**src/rtl/out_handshake_sink.sv**
```systemverilog
// rtl/out_handshake_sink.sv - start/finish handshake consumer with history, running CRC and counters
module out_handshake_sink #(
    parameter int               WIDTH      = 8,
    parameter int               DEPTH      = 4,
    parameter int               SELW       = 2,
    parameter int               ACK_CYCLES = 1,
    parameter logic [WIDTH-1:0] CRC_POLY   = WIDTH'(8'h07)
) (
    input  logic             clk,
    input  logic             reset,
    input  logic             enable,
    input  logic             freeze,
    input  logic             clear,
    input  logic             out_start,
    input  logic [WIDTH-1:0] out_data,
    output logic             out_finish,
    input  logic [SELW-1:0]  view_sel,
    output logic [WIDTH-1:0] view_data,
    output logic [WIDTH-1:0] crc,
    output logic [15:0]      byte_count,
    output logic [4:0]       valid_count,
    output logic             full,
    output logic             busy
);

    typedef enum logic [1:0] {
        IDLE = 2'd0,
        ACK  = 2'd1,
        GAP  = 2'd2
    } stateT;

    stateT            state;
    stateT            nextState;
    logic [3:0]       ackCnt;
    logic             finishReg;
    logic             finishNext;
    logic             accept;
    logic             isFull;

    logic [WIDTH-1:0] hist [DEPTH];
    logic [WIDTH-1:0] crcReg;
    logic [15:0]      byteCnt;
    logic [4:0]       validCnt;
    logic [WIDTH-1:0] viewMux;

    // MSB-first CRC of one whole word, folded in a single cycle
    function automatic logic [WIDTH-1:0] crcStep(input logic [WIDTH-1:0] crcIn,
                                                 input logic [WIDTH-1:0] dataIn);
        logic [WIDTH-1:0] c;
        c = crcIn ^ dataIn;
        for (int i = 0; i < WIDTH; i++) begin
            c = c[WIDTH-1] ? ((c << 1) ^ CRC_POLY) : (c << 1);
        end
        return c;
    endfunction

    assign isFull = (validCnt == 5'(DEPTH));
    // enable and the freeze gate only matter while waiting for a word
    assign accept = (state == IDLE) && enable && out_start && !(freeze && isFull);

    // State register, ack counter and registered acknowledge
    always_ff @(posedge clk) begin
        if (!reset) begin
            state     <= IDLE;
            ackCnt    <= '0;
            finishReg <= 1'b0;
        end else begin
            state     <= nextState;
            finishReg <= finishNext;
            if (accept) begin
                ackCnt <= 4'(ACK_CYCLES);
            end else if (state == ACK) begin
                ackCnt <= ackCnt - 4'd1;
            end
        end
    end

    // Next-state decode: ACK lasts ACK_CYCLES, GAP lasts one cycle
    always_comb begin
        nextState = state;
        case (state)
            IDLE:    if (accept) nextState = ACK;
            ACK:     if (ackCnt <= 4'd1) nextState = GAP;
            GAP:     nextState = IDLE;
            default: nextState = IDLE;
        endcase
    end

    // Output decode: acknowledge is registered from the upcoming state
    always_comb begin
        finishNext = (nextState == ACK);
        busy       = (state != IDLE);
    end

    // History, CRC and counters; clear only touches this datapath, never the handshake
    always_ff @(posedge clk) begin
        if (!reset || clear) begin
            for (int i = 0; i < DEPTH; i++) begin
                hist[i] <= '0;
            end
            crcReg   <= '0;
            byteCnt  <= '0;
            validCnt <= '0;
        end else if (accept) begin
            hist[0] <= out_data;
            for (int i = 1; i < DEPTH; i++) begin
                hist[i] <= hist[i-1];
            end
            crcReg <= crcStep(crcReg, out_data);
            if (byteCnt != 16'hFFFF) begin
                byteCnt <= byteCnt + 16'd1;
            end
            if (!isFull) begin
                validCnt <= validCnt + 5'd1;
            end
        end
    end

    // View mux: entries beyond the valid count read as zero
    always_comb begin
        viewMux = '0;
        for (int i = 0; i < DEPTH; i++) begin
            if ((int'(view_sel) == i) && (i < int'(validCnt))) begin
                viewMux = hist[i];
            end
        end
    end

    assign out_finish  = finishReg;
    assign view_data   = viewMux;
    assign crc         = crcReg;
    assign byte_count  = byteCnt;
    assign valid_count = validCnt;
    assign full        = isFull;

endmodule

```
**config.mk**
```make
export PLATFORM = ihp-sg13g2
export DESIGN_NAME = out_handshake_sink
export DESIGN_NICKNAME = d
export VERILOG_FILES = /design/src/rtl/out_handshake_sink.sv
export SDC_FILE = /design/constraint.sdc
export NUM_CORES = 1
export LEC_CHECK = 0
export ABC_AREA = 1
export BUFFER_PORTS_ARGS = -buffer_cell sg13g2_buf_1
export CAP_MARGIN = 15
export CORE_MARGIN = 20
export CORE_UTILIZATION = 30
export CTS_BUF_LIST = sg13g2_buf_8
export DETAILED_ROUTE_END_ITERATION = 8
export GPL_TIMING_DRIVEN = 1
export PLACE_DENSITY = 0.51
export SLEW_MARGIN = 5
export SYNTH_ARGS = -nofsm -noshare
export SYNTH_HDL_FRONTEND = slang
export SYNTH_SLANG_ARGS = --single-unit
```
**constraint.sdc**
```tcl
create_clock -name clk -period 1.9 [get_ports clk]
set_input_delay 0.38 -clock clk [delete_from_list [all_inputs] [get_ports clk]]
set_output_delay 0.38 -clock clk [all_outputs]
set_load 0.1 [all_outputs]
```
## Word-level counts from Yosys, hierarchy flattened

Memories as Yosys holds them, arrays and structs flattened.
Index checks and enable logic that the tools add are counted.

- $add $sub $neg: 3
- Multipliers: 0
- Div/mod/pow operators: 0
- Magnitude comparators: 5
- Eq/ne operators: 7
- Shift operators: 0
- Muxes and demuxes: 26
- Bitwise gates (word level): 15
- Reduce and logical (&&, ||, !) cells: 18

Operators by type and width:

| cell | count |
|---|---|
| 8-bit 2-to-1 mux | 8 |
| 3-bit 2-to-1 mux | 8 |
| 3-bit NOT | 8 |
| 16-bit by 1-bit adder with 16-bit output, second input constant | 1 |
| 16-bit != test, second input constant | 1 |
| 1-bit by 5-bit less-than comparator with 1-bit output, first input constant | 2 |
| 2-bit by 5-bit less-than comparator with 1-bit output, first input constant | 2 |
| 1-bit logical AND | 8 |
| 8-bit XOR | 1 |
| 1-bit 2-to-1 mux | 7 |
| 2-bit by 1-bit equality test with 1-bit output, second input constant | 3 |
| 5-bit by 1-bit adder with 5-bit output, second input constant | 1 |
| 5-bit by 3-bit equality test with 1-bit output, second input constant | 1 |
| 2-bit equality test, second input constant | 2 |
| 4-bit by 1-bit <= comparator with 1-bit output, second input constant | 1 |
| 2-bit logical NOT | 2 |
| 2-bit 2-to-1 mux | 2 |
| 1-bit OR | 4 |
| 2-bit case mux with 2 select lines | 1 |
| 2-bit AND reduction | 2 |
| 2-bit nonzero test | 2 |
| 4-bit by 1-bit subtractor with 4-bit output, second input constant | 1 |
| 1-bit logical NOT | 2 |
| 1-bit NOT | 2 |
| 2 further kinds | 2 |

- Flip-flop bits (word level): 36
- Latch bits: 0
- Memory bits (writable): 32
- ROM bits: 0
- Word-level logic and storage cells: 82
- Memories kept: 1

Memories:

| name | words | bits a word | read ports | clocked after Yosys merged registers in | write ports | RTL line | RTL |
|---|---|---|---|---|---|---|---|
| hist | 4 | 8 | 4 | 0 | 4 | 40 | `logic [WIDTH-1:0] hist [DEPTH];` |

## Longest topological paths before layout

Gate-level depths: netlist of run 1.

- Word-level depth: 17
- Gate-level depth with buffers: 12
- Mapped depth without buffers: 11

## Worst setup path after synthesis of run 1

Ideal clock, no wire load.

- Path kind: reg-to-reg
- Start: reg byteCnt[1], in the netlist byte_count[1]
- End: reg byteCnt[9], in the netlist byte_count[9]
- Arrival time: 1909 ps
- Slack: -129 ps
- Cell stages (with the launch flop): 13
- Clock period less this slack: 2029 ps
- Cells stage by stage: dfrbpq_1 nand2_2 nor3_2 nand4_1 nor3_2 nand4_1 nor3_2 nand3_1 buf_4 nand2_2 inv_8 nor2_2 nor2_1

- Cells in the longest elaborated chain, start to end: 2
- Elaborated cells on any way between the ends: 3
- Classes of those cells: add/sub (1); eq/ne (1); reduce/logical (1)

RTL lines:

| element | RTL line | RTL |
|---|---|---|
| start, declared | 42 | `logic [15:0] byteCnt;` |
| start signal, assigned | 111 | `byteCnt <= byteCnt + 16'd1;` |
| branches (longest 2 deep; another with 16-bit by 1-bit adder with 16-bit output) | n/a |  |

Parallel ways; which one is timed is not known.
A chain may end at the register's enable or synchronous reset.

## Worst setup path after layout of run 1

- Start: reg byteCnt[1], in the netlist byte_count[1]
- End: reg byteCnt[1], in the netlist byte_count[1]

The elaborated chain is that of the path after synthesis.

==> results.cfg, run 1 <==
[run_status]
violations = max-fanout violations
outcome = finished, violations left

[synth]
synth-xor-area-share = 0.0758
synth.avg_cell_area_sq_um = 15.8
netlist_instances = 389
synth.distinct_cells = 24
yosysTopAreaCell = dfrbpq_1
synth_common_cells = nand2_1, dfrbpq_1, o21ai_1
synth_comb_area_leader = simple AND/OR/NAND/NOR gates
netlist_area_sq_mm = 0.00613
yosysMostFrequentCell = nand2_1
synthMuxAreaShare = 0
ys_ff_latch = 67
synth-compound-area-share = 0.121
synthSimpleGateAreaFrac = 0.203
synth_top_area_frac = 0.536
synth.top_cells.by_area = dfrbpq_1, nand2_1, o21ai_1
synthFlopType = dfrbpq_1
yosys_warnings = 1
synth-seq-area-share = 0.536

[worst_setup_path]
endpoint_kind = register
timing.rr.end = byte_count[1]
worstSetupPathType = register to register
cp.required_ns = 2.01
crit_slowest_cell = dfrbpq_2
reg2reg_slack_ns = 0.25
crit_buf_inv = 2
r2r.worst_path.cells = 12
crit_family = simple AND/OR/NAND/NOR gates
startpoint_type = register
path_max_fanout = 7
slowest_delay_ns = 0.21
path_common_cell = nor3_2
crit_chain = nand2_2, nor3_2, nand4_1, nor3_2, nand4_1, nor3_2, nand3_1, nand2_2, inv_8, buf_1, nor2_2, nor2_1
r2r-start = byte_count[1]
arrival_ns = 1.76

[detailed_routing]
antenna_left = 0
wl_metal4_um = 94
wirelength_mm = 11.7
drc = 0
viasPerCell = 5.02
route.layer.metal2.wl_mm = 6.29
firstDrtPassIters = 4
routedWlPerCell_um = 20.8
wl_metal3_mm = 5.31
initialDrtViolationCount = 104
via_count = 2819

[timing]
min_period_ns = 1.65
tightest_slew_ns = 0.437
tns_ns = 0
layout_setup_ws_ns = 0.245
slew_headroom = 0.826
finalSetupViolations = 0
drv_fanout = 1
finalCritPeriodShare = 0.871
slew_violations = 0
hold_violations = 0
skew_ns = 0.00462
max_clock_freq_mhz = 604
hold_ws_ns = 0.288
rsz0062_at_grt = no

[grt]
grtUsageTotal = 0.0494
grt_first_pass_wirelength_mm = 18.6
antenna_found_initial = 0
grt_overflow = 0
grt_max_degree = 17
grt_pass1_vias = 2961

[power]
power.share.combinational = 0.070
seqPwrFrac = 0.599
p_switching_w = 0.000590
pwr-share-clk = 0.331
internal_power_w = 0.00268
p_per_area_mw_per_mm2 = 421
vdd_ir_drop_max_mv = 7.35
power_leakage_nw = 791
switching_share = 0.181
power.total_w = 0.00327

[final_layout]
fin_area_sq_mm = 0.00776
regArea_sq_mm = 0.00329
multi_input_area_sq_mm = 0.00246
nFillCells = 1278
area_growth_pct = 26.6
layout-drive-gt1-share = 0.0998
antennaDiodeCount = 0
final_nets = 566

[floorplanning]
dieArea_sq_mm = 0.0335
tapCellCount = 0
dieHeight_um = 183
ios = 56
initial_core_util = 0.307
fp.dieW_um = 183
rows = 37
core_area_sq_mm = 0.0199

[clock_tree]
ctsHoldBuffers = 0
clock-sinks = 67
max-clock-path-buffers = 2
cts_made_buffers = 17
cts_tree = built
htree_num_levels = 4
clk_pin_slew_ns = 0.03
clk_latency_ns = 0.22
cts_root_buffer = buf_8

[place]
place_area_sq_mm = 0.00725
place_congestion = 0.515
io_buffer_count = 55
hpwl_mm = 9.12
pre_cts_slack_ns = 0.214

[flow_run]
maxCapViolCount = 0

[min_path]
holdPathEnd = hist[3][2]
hold_path_startpoint = hist[3][2]
holdCritPathClass = register to register
whs_path_depth = 2
-- metrics by stage --
stage | cells | utilization
floorplan | 455 | -
global placement | 527 | 0.364
detailed placement | 527 | 0.364
CTS | 557 | 0.387
global route | 561 | 0.389
finish | 561 | 0.389
-- kinds of logic after synthesis --
family / count (synthesis)
AO/OA/AOI/OAI: 78
XOR/XNOR: 32
buffers and inverters: 58
flip-flops: 67
other: 1
AND/OR/NAND/NOR: 153
-- repair_timing --
item / 4_1_cts / 5_1_grt
setup buffers: 0 / 4
endpoints found under the setup margin: 0 / 4
resized for setup: 0 / 1
-- worst max path at each step --
stage | from | endpoint | slack, ns | cells past startpoint
6_report | byte_count[1] | byte_count[1] | 0.25 | 12
5_1_grt | byte_count[1] | byte_count[3] | 0.01 | 12
3_3_place_gp | byte_count[1] | byte_count[1] | 0.29 | 12
4_1_cts | valid_count[2] | view_data[4] | 0.12 | 6
3_5_place_dp | byte_count[1] | byte_count[1] | 0.21 | 12
2_1_floorplan | valid_count[2] | view_data[0] | 0.05 | 4
-- cells in the final DEF (no fill, tap or decap) --
cell and instances:
nor2_2 10, nand2b_1 4, nor2_1 25, buf_1 74, nor3_1 7, inv_4 1, buf_2 5, dfrbpq_1 62
nor3_2 4, inv_2 3, nand2_1 81, inv_1 55, buf_8 25, a22oi_1 16, o21ai_1 46, nand4_1 3
xnor2_1 25, nand3_1 17, inv_8 1, tiehi 67, xor2_1 7, a21oi_1 15, dfrbpq_2 5, nand2_2 2
a21o_1 1
-- per-layer routing --
layer   share of wire  GRT usage  vias to the layer above
Metal1              -          -                     1585
Metal2           0.54      0.120                     1213
Metal3           0.45     0.0815                       21
Metal4         0.0080          0                        0
Metal5              0          0                        -
-- area by class of cell --
class                           count  area share
Clock buffer                       17      0.0517
Inverter                           47      0.0360
Multi-Input combinational cell    263       0.317
Clock inverter                     13     0.00912
Timing Repair Buffer               87      0.0994
Tie cell                           67      0.0627
Sequential cell                    67       0.424
-- worst min-delay path, stage by stage, from the launching register on --
cell and delay, ns:
dfrbpq_1 0.18, nand2_1 0.04, o21ai_1 0.04
-- sequential cells by signal, summed over array words and instances (netlist names) --
register,count
byte_count,16
crc,8
state,1
ackCnt,4
hist,32
valid_count,5
out_finish,1
-- power by group through the flow --
stage / Clock, W / Sequential [W] / Combinational (W)
floorplan: 0 / 0.00202 / 0.000128
global placement: 0 / 0.00197 / 0.000228
detailed placement: 0 / 0.00197 / 0.000229
CTS: 0.00111 / 0.00196 / 0.000230
global route: 0.00117 / 0.00196 / 0.000253
finish: 0.00108 / 0.00196 / 0.000229
Power figures use the tool's default switching activity.
==> run 2: changes to the inputs <==
Settings changed: CAP_MARGIN 15 to 20, CORE_MARGIN 20 to unset.
==> run 2 against run 1 <==
Compared with the run above:
- first-iteration DRC count rose by 2.9%
- clock-buffer cell count did not move
- register-to-register slack got worse by 0.07 ns
- global-route usage rose by 0.27 points
- the run still ends with max-fanout violations unresolved
- largest power group unchanged
- sequential share of layout area rose by 0.090 points
- sequential cell count did not move
- cell count fell by 0.18%
- cell area fell by 0.21%
- clock power barely moved
- hold slack improved by 0.0025 ns
==> results.cfg, run 2 (synthesized netlist as in run 1, its figures left out) <==
[floorplanning]
fp.dieW_um = 178
ios = 56
core_area_sq_mm = 0.0199
initial_core_util = 0.307
dieArea_sq_mm = 0.0317
dieHeight_um = 178
rows = 37
tapCellCount = 0

[power]
power_leakage_nw = 787
p_per_area_mw_per_mm2 = 423
vdd_ir_drop_max_mv = 5.40

[min_path]
holdCritPathClass = register to register
holdPathEnd = hist[3][2]
whs_path_depth = 2
hold_path_startpoint = hist[3][2]

[grt]
grt-busiest-layer = Metal2
grtUsageTotal = 0.0520
grt_first_pass_wirelength_mm = 18.6
grt_use_metal4 = 0
grt_overflow = 0
grt_pass1_vias = 2969
metal2_usage = 0.125
gr-usage-metal3 = 0.0865
antenna_found_initial = 0
grt_max_degree = 17

[timing]
drv_fanout = 1
hold_ws_ns = 0.290
min_period_ns = 1.73
layout_setup_ws_ns = 0.170
hold_violations = 0
finalCritPeriodShare = 0.910
tightest_slew_ns = 0.432
max_clock_freq_mhz = 578
finalSetupViolations = 0
skew_ns = 0.00957
slew_headroom = 0.828
slew_violations = 0

[place]
place_congestion = 0.499
io_buffer_count = 55
pre_cts_slack_ns = 0.0952
hpwl_mm = 8.94

[clock_tree]
ctsHoldBuffers = 0
cts_root_buffer = buf_8
clock-sinks = 67
max-clock-path-buffers = 2
cts_made_buffers = 17
clk_latency_ns = 0.23
htree_num_levels = 4
cts_tree = built
clk_pin_slew_ns = 0.03

[final_layout]
final_common_cell = nand2_1
largest_reg_flops = 32
final_nets = 565
antennaDiodeCount = 0
final_cell_mix = nand2_1, buf_1, tiehi, dfrbpq_1, inv_1
top_register = hist
layout-drive-gt1-share = 0.0911
area_growth_pct = 26.3

[worst_setup_path]
crit_chain = nand2_2, nor3_2, nand4_1, nor3_2, nand4_1, nor3_2, nand3_1, buf_1, buf_1, nand3_1, nand2_1, nor2_1
endpoint_kind = register
startpoint_type = register
cp.required_ns = 2.00
worstSetupPathType = register to register
reg2reg_slack_ns = 0.17
r2r.worst_path.cells = 12
arrival_ns = 1.83
path_common_cell = nor3_2
r2r-start = byte_count[1]
path_max_fanout = 6
slowest_delay_ns = 0.21
crit_slowest_cell = dfrbpq_2
timing.rr.end = byte_count[5]

[detailed_routing]
firstDrtPassIters = 4
via_count = 2818
wirelength_mm = 11.4
initialDrtViolationCount = 107
wl_metal4_um = 161
routedWlPerCell_um = 20.4
route.layer.metal2.wl_mm = 5.90
antenna_left = 0
viasPerCell = 5.03
drc = 0
wl_metal3_mm = 5.39

[flow_run]
maxCapViolCount = 0

[run_status]
violations = max-fanout violations
outcome = finished, violations left
==> run 2: cell types whose count changed in the layout (fill, tap and decap cells not counted) <==
cell,previous run,this run
buf_1,74,78
buf_2,5,0
==> run 2: through the flow <==
| step | instance area [sq um] | total power, W | util | setup TNS [ns] | std cells |
|---|---|---|---|---|---|
| 5_1_grt | 7740 | 0.00340 | 0.388 | -0.148 | 560 |
| 2_1_floorplan | 6620 | 0.00215 | - | 0 | 455 |
| 3_3_place_gp | 7230 | 0.00220 | 0.363 | 0 | 526 |
| 6_report | 7740 | 0.00328 | 0.388 | 0 | 560 |
| 4_1_cts | 7700 | 0.00331 | 0.386 | 0 | 556 |
| 3_5_place_dp | 7230 | 0.00220 | 0.363 | 0 | 526 |
==> run 2: what timing repair did <==
action	4_1_cts	5_1_grt
hold endpoints to repair	0	0
setup buffers	0	4
gates resized for setup	0	1
setup endpoints to repair	0	14
==> run 2: where the power goes <==
part	total (W)	switching (W)	internal, W
Combinational	0.000227	0.000165	0.0000615
Clock	0.00109	0.000423	0.000670
Sequential	0.00196	0.0000130	0.00194
Total	0.00328	0.000601	0.00268
==> run 2: worst max-delay path by stage <==
stage / startpoint / endpoint / cells after the start
floorplan: valid_count[2] / view_data[0] / 4
CTS: byte_count[1] / byte_count[5] / 12
global placement: byte_count[1] / byte_count[6] / 12
global route: byte_count[1] / byte_count[3] / 12
finish: byte_count[1] / byte_count[5] / 12
detailed placement: byte_count[1] / byte_count[5] / 12
==> run 2: layer usage <==
layer   part of all wire  up-vias
Metal3              0.47       25
Metal4             0.014        0
Metal5                 0        -
Metal1                 -     1579
Metal2              0.52     1214
==> run 2: worst max-delay path: cells and delay by family, from the launching register on <==
family        cells  cell delay (ns)
flops             1             0.21
simple gates     10             1.17
buf+inv           2             0.24
==> run 2: final cells by class <==
cell class / instances / area [sq um]
Fill cell: 1305 / 12200
Sequential cell: 67 / 3290
Multi-Input combinational cell: 263 / 2460
Timing Repair Buffer: 86 / 755
Tie cell: 67 / 486
Clock buffer: 17 / 401
Inverter: 47 / 279
Clock inverter: 13 / 70.8
==> run 3: changes to the inputs <==
Settings changed: ABC_AREA 1 to 0.
==> run 3 against run 2 <==
Compared with the run above:
- the run still ends with max-fanout violations unresolved
- global-route usage barely moved
- register-to-register slack improved by 0.32 ns
- critical path depth fell by 6
- cell count fell by 0.36%
- synthesized cell count rose by 1.8%
- first-iteration DRC count rose by 30%
- fmax fell by 1.1%
- die area rose by 3.5%
- via count rose by 6.0%
- power fell by 0.98%
- clock-buffer cell count did not move
- clock power barely moved
- largest cell class unchanged
==> results.cfg, run 3 <==
[run_status]
outcome = finished, violations left
violations = max-fanout violations

[synth]
synth_common_cells = dfrbpq_1, nand2_1, o21ai_1
synthFlopType = dfrbpq_1
netlist_instances = 396
yosysMostFrequentCell = dfrbpq_1
netlist_area_sq_mm = 0.00640
yosysTopAreaCell = dfrbpq_1
ys_ff_latch = 67
yosys_warnings = 1
synth.top_cells.by_area = dfrbpq_1, o21ai_1, nand2_1
synth-seq-area-share = 0.513
synth_top_area_frac = 0.513
synth.avg_cell_area_sq_um = 16.2
synth.distinct_cells = 30

[grt]
grtUsageTotal = 0.0523
grt_pass1_vias = 3032
grt_max_degree = 17
grt_first_pass_wirelength_mm = 19.4
grt_overflow = 0
antenna_found_initial = 0

[final_layout]
final_cells = 558
antennaDiodeCount = 0
area_growth_pct = 23.6
largest_reg_flops = 32
final_nets = 561
fin_area_sq_mm = 0.00791
layout-drive-gt1-share = 0.0645
top_register = hist
final_cell_mix = buf_1, tiehi, dfrbpq_1, inv_1, nand2_1
final_common_cell = buf_1

[place]
place_area_sq_mm = 0.00743
placed_cells = 527
hpwl_mm = 9.47
place_congestion = 0.488
io_buffer_count = 55

[detailed_routing]
firstDrtPassIters = 4
antenna_left = 0
wirelength_mm = 12.3
routedWlPerCell_um = 22.0
via_count = 2988
drc = 0
initialDrtViolationCount = 139
viasPerCell = 5.35

[floorplanning]
tapCellCount = 0
core_area_sq_mm = 0.0209
rows = 38
initial_core_util = 0.306
ios = 56
dieArea_sq_mm = 0.0328
fp.dieW_um = 181
dieHeight_um = 181

[power]
p_per_area_mw_per_mm2 = 410
power.total_w = 0.00325
power_leakage_nw = 839
vdd_ir_drop_max_mv = 15.4

[timing]
finalCritPeriodShare = 0.921
rsz0062_at_grt = no
tns_ns = 0
hold_violations = 0
min_period_ns = 1.75
slew_violations = 0
finalSetupViolations = 0
drv_fanout = 1
skew_ns = 0.00285
hold_ws_ns = 0.284
max_clock_freq_mhz = 572
slew_headroom = 0.823
tightest_slew_ns = 0.444

[clock_tree]
cts_tree = built
ctsHoldBuffers = 0
clock-sinks = 67
cts_root_buffer = buf_8
cts_made_buffers = 17
postCtsSetupRepairBufs = 0
htree_num_levels = 4
cts-resized-gates = 0
max-clock-path-buffers = 2
clk_latency_ns = 0.23
clk_pin_slew_ns = 0.03

[worst_setup_path]
path_max_fanout = 8
worstSetupPathType = register to output pin
cp.required_ns = 1.52
arrival_ns = 1.37
endpoint_kind = output pin
startpoint_type = register

[flow_run]
maxCapViolCount = 0

[min_path]
holdCritPathClass = register to register
## run 3: kinds of logic (layout without fill, tap and decap cells)
| family | count (synthesis) | in the layout | share of synthesized area |
|---|---|---|---|
| muxes | 4 | 4 | 0.0113 |
| and+or+nand+nor | 156 | 156 | 0.221 |
| buffers and inverters | 58 | 154 | 0.0633 |
| xor gates and xnor gates | 34 | 34 | 0.0771 |
| DFF | 67 | 67 | 0.513 |
| AOI/OAI and AO/OA | 76 | 76 | 0.113 |
| other | 1 | 67 | 0.00113 |
## run 3: metrics by stage
step / worst slack (ns) / util
finish: 0.151 / 0.379
global route: 0.0270 / 0.379
CTS: 0.0933 / 0.379
detailed placement: 0.356 / 0.355
global placement: 0.371 / 0.355
floorplan: 0.0255 / -
## run 3: worst paths after layout
path | slack [ns] | end | cells past startpoint | from
worst max-delay path | 0.15 | view_data[6] | 6 | valid_count[2]
worst min-delay path | 0.28 | hist[3][4] | 2 | hist[3][4]
worst max register to register | 0.49 | hist[2][3] | 7 | valid_count[0]
worst min register to register | 0.28 | hist[3][4] | 2 | hist[3][4]
## run 3: layout make-up
cell class / instances / area, sq um
clock inverter: 15 / 81.6
fill: 1369 / 13000
timing repair buffer: 80 / 715
multi-input combinational: 270 / 2710
sequential: 67 / 3290
clock buffer: 17 / 401
inverter: 42 / 229
tie: 67 / 486
## run 3: critical path: stages (launching register included)
cell      delay (ns)
dfrbpq_2        0.22
or3_1           0.21
nor3_1          0.18
nor3_2          0.16
a22oi_1         0.12
nand2_1         0.11
buf_8           0.13
## run 3: layer usage
metal	track usage	vias up	routed length (um)	part of all wire
Metal1	-	1645	-	-
Metal2	0.134	1304	6810	0.55
Metal3	0.0809	39	5300	0.43
Metal4	0	0	164	0.013
Metal5	0	-	0	0
## run 3: report_power, final
group	switching [W]	internal [W]
Sequential	0.0000119	0.00194
Combinational	0.000140	0.0000566
Clock	0.000427	0.000674
